File: src/rtl/alu_pkg.sv
// alu_pkg: opcodes, FSM states and the {remainder, quotient} packing helper.
package alu_pkg;
  localparam logic [4:0] OP_OR   = 5'd0;
  localparam logic [4:0] OP_AND  = 5'd1;
  localparam logic [4:0] OP_ADD  = 5'd2;
  localparam logic [4:0] OP_SUB  = 5'd3;
  localparam logic [4:0] OP_ADDU = 5'd4;
  localparam logic [4:0] OP_MUL  = 5'd5;
  localparam logic [4:0] OP_DIV  = 5'd6;
  localparam logic [4:0] OP_DIVU = 5'd7;
  localparam logic [4:0] OP_SHL  = 5'd8;
  localparam logic [4:0] OP_SHR  = 5'd9;
  localparam logic [4:0] OP_SHRA = 5'd10;
  localparam logic [4:0] OP_ROL  = 5'd11;
  localparam logic [4:0] OP_ROR  = 5'd12;
  localparam logic [4:0] OP_NEG  = 5'd13;
  localparam logic [4:0] OP_NOT  = 5'd14;

  typedef enum logic [1:0] {S_IDLE, S_EXEC, S_DIV_RUN, S_DIV_FIX} state_e;

  // Packs remainder above quotient; w is the operand width (up to 64).
  function automatic logic [127:0] pack_rq(input logic [63:0] rem, input logic [63:0] quot, input int w);
    return (128'(rem) << w) | 128'(quot);
  endfunction
endpackage

File: src/rtl/seq_divider.sv
// seq_divider: restoring divider, one quotient bit per clock on magnitudes,
// with the sign fix-up applied on the outputs.
module seq_divider import alu_pkg::*; #(
  parameter int W = 32
) (
  input  logic         clk,
  input  logic         reset,
  input  logic         start,
  input  logic         signed_mode,
  input  logic [W-1:0] dividend,
  input  logic [W-1:0] divisor,
  output logic [W-1:0] quotient,
  output logic [W-1:0] remainder,
  output logic         div_zero,
  output logic         done
);
  localparam int CW = $clog2(W + 1);
  logic [W-1:0] q_q, r_q, d_q;
  logic [CW-1:0] cnt_q;
  logic run_q, done_q, qn_q, rn_q, sa, sb;
  logic [W:0] sh, diff;
  assign sa = signed_mode & dividend[W-1];
  assign sb = signed_mode & divisor[W-1];
  assign sh = {r_q, q_q[W-1]};
  assign diff = sh - {1'b0, d_q};
  assign div_zero = divisor == '0;
  // Remainder follows the dividend's sign, so truncation is toward zero.
  assign quotient = qn_q ? -q_q : q_q;
  assign remainder = rn_q ? -r_q : r_q;
  assign done = done_q;
  always_ff @(posedge clk) begin
    if (reset) begin
      run_q <= 1'b0;
      done_q <= 1'b0;
      cnt_q <= '0;
      q_q <= '0;
      r_q <= '0;
      d_q <= '0;
      qn_q <= 1'b0;
      rn_q <= 1'b0;
    end else if (start) begin
      run_q <= 1'b1;
      done_q <= 1'b0;
      cnt_q <= CW'(W);
      q_q <= sa ? -dividend : dividend;
      r_q <= '0;
      d_q <= sb ? -divisor : divisor;
      qn_q <= sa ^ sb;
      rn_q <= sa;
    end else begin
      done_q <= run_q && cnt_q == CW'(1);
      if (run_q) begin
        cnt_q <= cnt_q - CW'(1);
        run_q <= cnt_q != CW'(1);
        r_q <= diff[W] ? sh[W-1:0] : diff[W-1:0];
        q_q <= {q_q[W-2:0], ~diff[W]};
      end
    end
  end
endmodule

File: src/rtl/alu_multicycle.sv
// alu_multicycle: handshaked ALU; single-cycle ops complete in one registered
// step, DIV/DIVU run through seq_divider.
module alu_multicycle import alu_pkg::*; #(
  parameter int DATA_WIDTH  = 32,
  parameter int OP_WIDTH    = 5,
  parameter int SHAMT_WIDTH = $clog2(DATA_WIDTH)
) (
  input  logic                    clk,
  input  logic                    reset,
  input  logic                    start,
  input  logic [OP_WIDTH-1:0]     op,
  input  logic [DATA_WIDTH-1:0]   A,
  input  logic [DATA_WIDTH-1:0]   B,
  output logic [2*DATA_WIDTH-1:0] result,
  output logic                    busy,
  output logic                    done,
  output logic                    div_by_zero,
  output logic                    illegal_op,
  output logic                    carry_out
);
  localparam int W = DATA_WIDTH;
  state_e state_q;
  logic [OP_WIDTH-1:0] op_q;
  logic [W-1:0] a_q, b_q, quot, rem;
  logic [2*W-1:0] result_q, res_d, prod;
  logic done_q, dz_q, ill_q, cy_q, cy_d, dz_d, ill_d;
  logic is_div, div_zero, div_go, div_done;
  logic [SHAMT_WIDTH-1:0] sh;
  logic [SHAMT_WIDTH:0] sh_inv;
  logic [W:0] sum, dif;

  function automatic logic [2*W-1:0] zx(input logic [W-1:0] v);
    return {{W{1'b0}}, v};
  endfunction

  function automatic logic [2*W-1:0] sx(input logic [W-1:0] v);
    return {{W{v[W-1]}}, v};
  endfunction

  assign is_div = op == OP_DIV || op == OP_DIVU;
  // A zero divisor skips the divider and finishes through EXEC with latency 1.
  assign div_go = state_q == S_IDLE && start && is_div && !div_zero;

  seq_divider #(.W(W)) u_div (
    .clk(clk), .reset(reset), .start(div_go), .signed_mode(op == OP_DIV),
    .dividend(A), .divisor(B), .quotient(quot), .remainder(rem),
    .div_zero(div_zero), .done(div_done)
  );

  assign sh = b_q[SHAMT_WIDTH-1:0];
  assign sh_inv = (SHAMT_WIDTH + 1)'(W) - {1'b0, sh};
  assign sum = {1'b0, a_q} + {1'b0, b_q};
  assign dif = {1'b0, a_q} - {1'b0, b_q};
  assign prod = (2*W)'($signed(a_q)) * (2*W)'($signed(b_q));

  always_comb begin
    res_d = '0;
    cy_d = 1'b0;
    dz_d = 1'b0;
    ill_d = 1'b0;
    case (op_q)
      OP_OR:   res_d = zx(a_q | b_q);
      OP_AND:  res_d = zx(a_q & b_q);
      OP_ADD:  begin res_d = sx(sum[W-1:0]); cy_d = sum[W]; end
      OP_SUB:  begin res_d = sx(dif[W-1:0]); cy_d = dif[W]; end
      OP_ADDU: begin res_d = zx(sum[W-1:0]); cy_d = sum[W]; end
      OP_MUL:  res_d = prod;
      OP_DIV, OP_DIVU: begin res_d = {a_q, {W{1'b1}}}; dz_d = 1'b1; end
      OP_SHL:  res_d = zx(a_q << sh);
      OP_SHR:  res_d = zx(a_q >> sh);
      OP_SHRA: res_d = zx($signed(a_q) >>> sh);
      OP_ROL:  res_d = zx((a_q << sh) | (a_q >> sh_inv));
      OP_ROR:  res_d = zx((a_q >> sh) | (a_q << sh_inv));
      OP_NEG:  res_d = sx(-a_q);
      OP_NOT:  res_d = zx(~a_q);
      default: ill_d = 1'b1;
    endcase
  end

  always_ff @(posedge clk) begin
    if (reset) begin
      state_q <= S_IDLE;
      op_q <= '0;
      a_q <= '0;
      b_q <= '0;
      result_q <= '0;
      done_q <= 1'b0;
      dz_q <= 1'b0;
      ill_q <= 1'b0;
      cy_q <= 1'b0;
    end else begin
      done_q <= 1'b0;
      dz_q <= 1'b0;
      ill_q <= 1'b0;
      cy_q <= 1'b0;
      case (state_q)
        S_IDLE: if (start) begin
          op_q <= op;
          a_q <= A;
          b_q <= B;
          state_q <= div_go ? S_DIV_RUN : S_EXEC;
        end
        S_EXEC: begin
          result_q <= res_d;
          done_q <= 1'b1;
          dz_q <= dz_d;
          ill_q <= ill_d;
          cy_q <= cy_d;
          state_q <= S_IDLE;
        end
        S_DIV_RUN: if (div_done) state_q <= S_DIV_FIX;
        default: begin
          result_q <= (2*W)'(pack_rq(64'(rem), 64'(quot), W));
          done_q <= 1'b1;
          state_q <= S_IDLE;
        end
      endcase
    end
  end

  assign result = result_q;
  assign busy = state_q != S_IDLE;
  assign done = done_q;
  assign div_by_zero = dz_q;
  assign illegal_op = ill_q;
  assign carry_out = cy_q;
endmodule
File: config.mk
export PLATFORM = ihp-sg13g2
export DESIGN_NAME = alu_multicycle
export DESIGN_NICKNAME = d
export VERILOG_FILES = /design/src/rtl/alu_pkg.sv /design/src/rtl/seq_divider.sv /design/src/rtl/alu_multicycle.sv
export SDC_FILE = /design/constraint.sdc
export NUM_CORES = 2
export LEC_CHECK = 0
export BUFFER_PORTS_ARGS = -buffer_cell sg13g2_buf_4
export CAP_MARGIN = 10
export CORE_ASPECT_RATIO = 1.1
export CORE_MARGIN = 25
export CORE_UTILIZATION = 40
export CTS_BUF_LIST = sg13g2_buf_4 sg13g2_buf_8 sg13g2_buf_16
export DETAILED_ROUTE_END_ITERATION = 8
export PLACE_DENSITY = 0.66
export RECOVER_POWER = 100
export SLEW_MARGIN = 5
export SYNTH_ARGS = -nofsm -noshare
export SYNTH_HDL_FRONTEND = slang
export SYNTH_HIERARCHICAL = 1
export SYNTH_SLANG_ARGS = --single-unit
File: constraint.sdc
create_clock -name clk -period 5.3 [get_ports clk]
set_input_delay 1.59 -clock clk [delete_from_list [all_inputs] [get_ports clk]]
set_output_delay 1.59 -clock clk [all_outputs]
set_load 0.005 [all_outputs]
==> impl_metrics.csv <==
group,metric,value,unit
synth,yosysTopAreaCellShare,18.0,%
detailed_routing,wire_per_inst,26.0,µm
final_layout,nNetsFinal,16864,
sta,setup_tns,-28310,ps
job,cap_violations,0,
cts,cts_buffer_depth,3,
die,rows,166,
critical_path,cp_slowest_cell,"xnor2_1",
detailed_routing,drc,0,
synth,syn_area,145000,µm²
cts,clk_pin_slew,30,ps
cts,cts_hold_buf,0,
critical_path,cpPeakStageDelay,360,ps
pwr,power.share.sequential,22.5,%
synth,synth.most_common_cell,"nand2_1",
detailed_routing,maxUsedRoutingLayer,"Metal5",
pwr,p_comb_share,62.7,%
placement,gp_congestion,0.714,
detailed_routing,wl,437000,µm
sta,fmax,145,MHz
placement,placed_area,167000,µm²
placement,dpl.hpwl,375000,µm
cts,clock-root-buffer,"buf_16",
sta,rsz0062_at_grt,"true",
synth,synth-seq-cells,245,
critical_path,cp.required,5450,ps
synth,postSynthAreaPerCell,10.9,µm²
sta,relSlewSlack,73.1,%
die,die_area,425000,µm²
outcome,status,"finished, violations left",
final_layout,area_delta_synth_final,19.6,%
sta,drv_slew,0,
grt,grt_max_degree,9,
sta,postLayoutSetupSlackWorst,-1590,ps
sta,hold_viol,0,
synth,dominantRegCellSynth,"dfrbpq_1",
worst_hold_path,hold_start,"u_div/d_q[18]",
pwr,p_sw,4920,µW
final_layout,fin_area,173000,µm²
final_layout,seqCellArea,12000,µm²
cts,clock_latency,280,ps
sta,min_period,6890,ps
detailed_routing,dr.pass1.iters,6,
synth,synthTopCellsByCount,"nand2_1 (2244), xnor2_1 (1792), o21ai_1 (1410)",
placement,io_buffer_count,140,
critical_path,crit_start,"b_q[4]",
pwr,max-vdd-ir-drop,8.25,mV
die,start_util,40.3,%
critical_path,cp-end-kind,"flop",
cts,cts_buffers,40,
grt,antenna_found_initial,2,
detailed_routing,ant_nets,0,
sta,fin_skew,15.0,ps
detailed_routing,initialDrtViolationCount,8819,
synth,yosys-top-cells-area,"xnor2_1 (18%), nand2_1 (11%), o21ai_1 (8.8%)",
pwr,pwr_density_cell,68.5,nW/µm²
cts,cts_max_level,3,
grt,grt_usage,12.7,%
grt,grt-ovfl-total,0,
detailed_routing,vias,101003,
grt,grt_pass1_vias,91560,
synth,ys_types,43,
detailed_routing,wl_metal2,198000,µm
detailed_routing,avgViaCountPerCell,6.01,
critical_path,arrival,7040,ps
critical_path,path_common_cell,"buf_1",
die,ios,141,
pwr,internal_power,6940,µW
worst_hold_path,hold_path.class,"flop to flop",
synth,yosys.area.top_type,"xnor2_1",
sta,tightest_slew,676,ps
sta,finalSetupViolCount,38,
critical_path,cp_num_buf_inv,52,
pwr,clockPowerShare,14.9,%
final_layout,drive_gt1_share,6.14,%
pwr,p_leak,12.3,µW
final_layout,multiInputGateArea,115000,µm²
outcome,violations,"setup timing",
synth,synth_cells,13345,
synth,ys_seq_area_share,8.29,%
detailed_routing,wl_metal4,59400,µm
die,die_h,681,µm
die,die_w,624,µm
critical_path,rr_startpoint,"b_q[4]",
die,core,360000,µm²
critical_path,path_max_fanout,7,
sta,post-route-period-util,130,%
cts,cts_tree,"built",
final_layout,nFillCells,23011,
grt,grt_pass1_wl,644000,µm
pwr,swShare,41.5,%
die,tap_cells,0,
sta,drv_fanout,0,
critical_path,crit_family,"buffers and inverters",
critical_path,path_class,"flop to flop",
cts,cts_sinks,245,
critical_path,start_kind,"flop",
synth,ys.warnings.count,4,
detailed_routing,dr_wl_metal3,175000,µm
## power by group through the flow
stage                     clock network, µW  registers (µW)  logic, µW
after global placement                    0            2680       7070
after floorplan                           0            2640       4480
after CTS                              1740            2670       7310
after global routing                   1810            2670       8050
final                                  1760            2670       7440
after detailed placement                  0            2680       7160
## worst paths after layout
path	endpoint	slack (ps)	cells past startpoint
setup / recovery	result[12]	-1590	70
hold reg to reg	u_div/d_q[18]	290	2
setup reg to reg	result[12]	-1590	70
hold / removal	u_div/d_q[18]	290	2
## metrics by stage
| stage | cells | hold slack [ps] | utilization [%] | worst slack, ps | power, µW |
|---|---|---|---|---|---|
| detailed placement | 16438 | 286 | 46.5 | -1260 | 9840 |
| finish | 16796 | 290 | 48.2 | -1590 | 11900 |
| global route | 16796 | 321 | 48.2 | -2030 | 12500 |
| CTS | 16758 | 293 | 47.9 | -945 | 11700 |
| global placement | 16436 | 282 | 46.5 | -1200 | 9750 |
| floorplan | 13588 | 270 | - | -47.3 | 7120 |
## what timing repair did
| action | CTS | global route |
|---|---|---|
| gates resized for setup | 200 | 170 |
| setup buffers | 278 | 156 |
| setup endpoints to repair | 40 | 47 |
| pin swaps | 222 | 262 |
## flip-flops by register name (all words and copies together), names as in the netlist, 2 cells and up
register     cells
result          64
b_q             32
u_div/cnt_q      6
u_div/d_q       32
u_div/r_q       32
op_q             5
state_q          2
a_q             32
u_div/q_q       32
## cells by family after synthesis
logic type	count (synthesis)	synth area share, %
xor+xnor	2382	23.9
other cells	2	0.0100
buf+inv	2007	13.0
mux	159	2.23
flops	245	8.29
compound gates	3199	21.9
simple gates	5351	30.7
## worst reg2reg max path, delay by kind of cell, from the launching register on
kind / cells / stage delay, ps
buffers and inverters: 52 / 3940
and+or+nand+nor: 8 / 1090
AOI/OAI and AO/OA: 6 / 810
xor gates and xnor gates: 4 / 710
DFF: 1 / 200
## routing by layer
metal / vias up / global-route usage (%)
Metal3: 5464 / 18.8
Metal4: 299 / 3.07
Metal1: 50734 / -
Metal2: 44506 / 30.1
Metal5: - / 0.247
## area by class of cell
class / count / area share [%]
tie cells: 245 / 1.03
clock inverters: 2 / 0.00733
diodes: 3 / 0.00942
repair buffers: 4838 / 23.7
inverters: 331 / 1.04
multi-input cells: 11091 / 66.2
clock buffers: 41 / 1.07
flip-flops and latches: 245 / 6.95
## layout by cell type, fill, tap and decap left out, types with 63 or more instances in the layout
cell type  netlist  final
nand2_1       2244   2219
xnor2_1       1792   1792
buf_1         1103   4014
and3_1          64     63
inv_1          327    327
a21oi_2         17     73
nor3_1         196    172
a21o_1         285    279
nor2_1         994    980
a221oi_1       191    191
a21oi_1        989    933
or3_1           69     69
nand4_1        249    249
buf_8          157    194
o21ai_1       1410   1410
buf_4          124    160
or2_1          275    275
nand2b_1       287    285
mux2_1         142    141
xor2_1         590    590
nand3_1        266    266
nor2b_1        191    187
and2_1         319    316
tiehi            2    245
buf_2          267    399
a22oi_1        305    305
dfrbpq_1       245    219
Note: power is estimated with default switching activity, not from simulation.
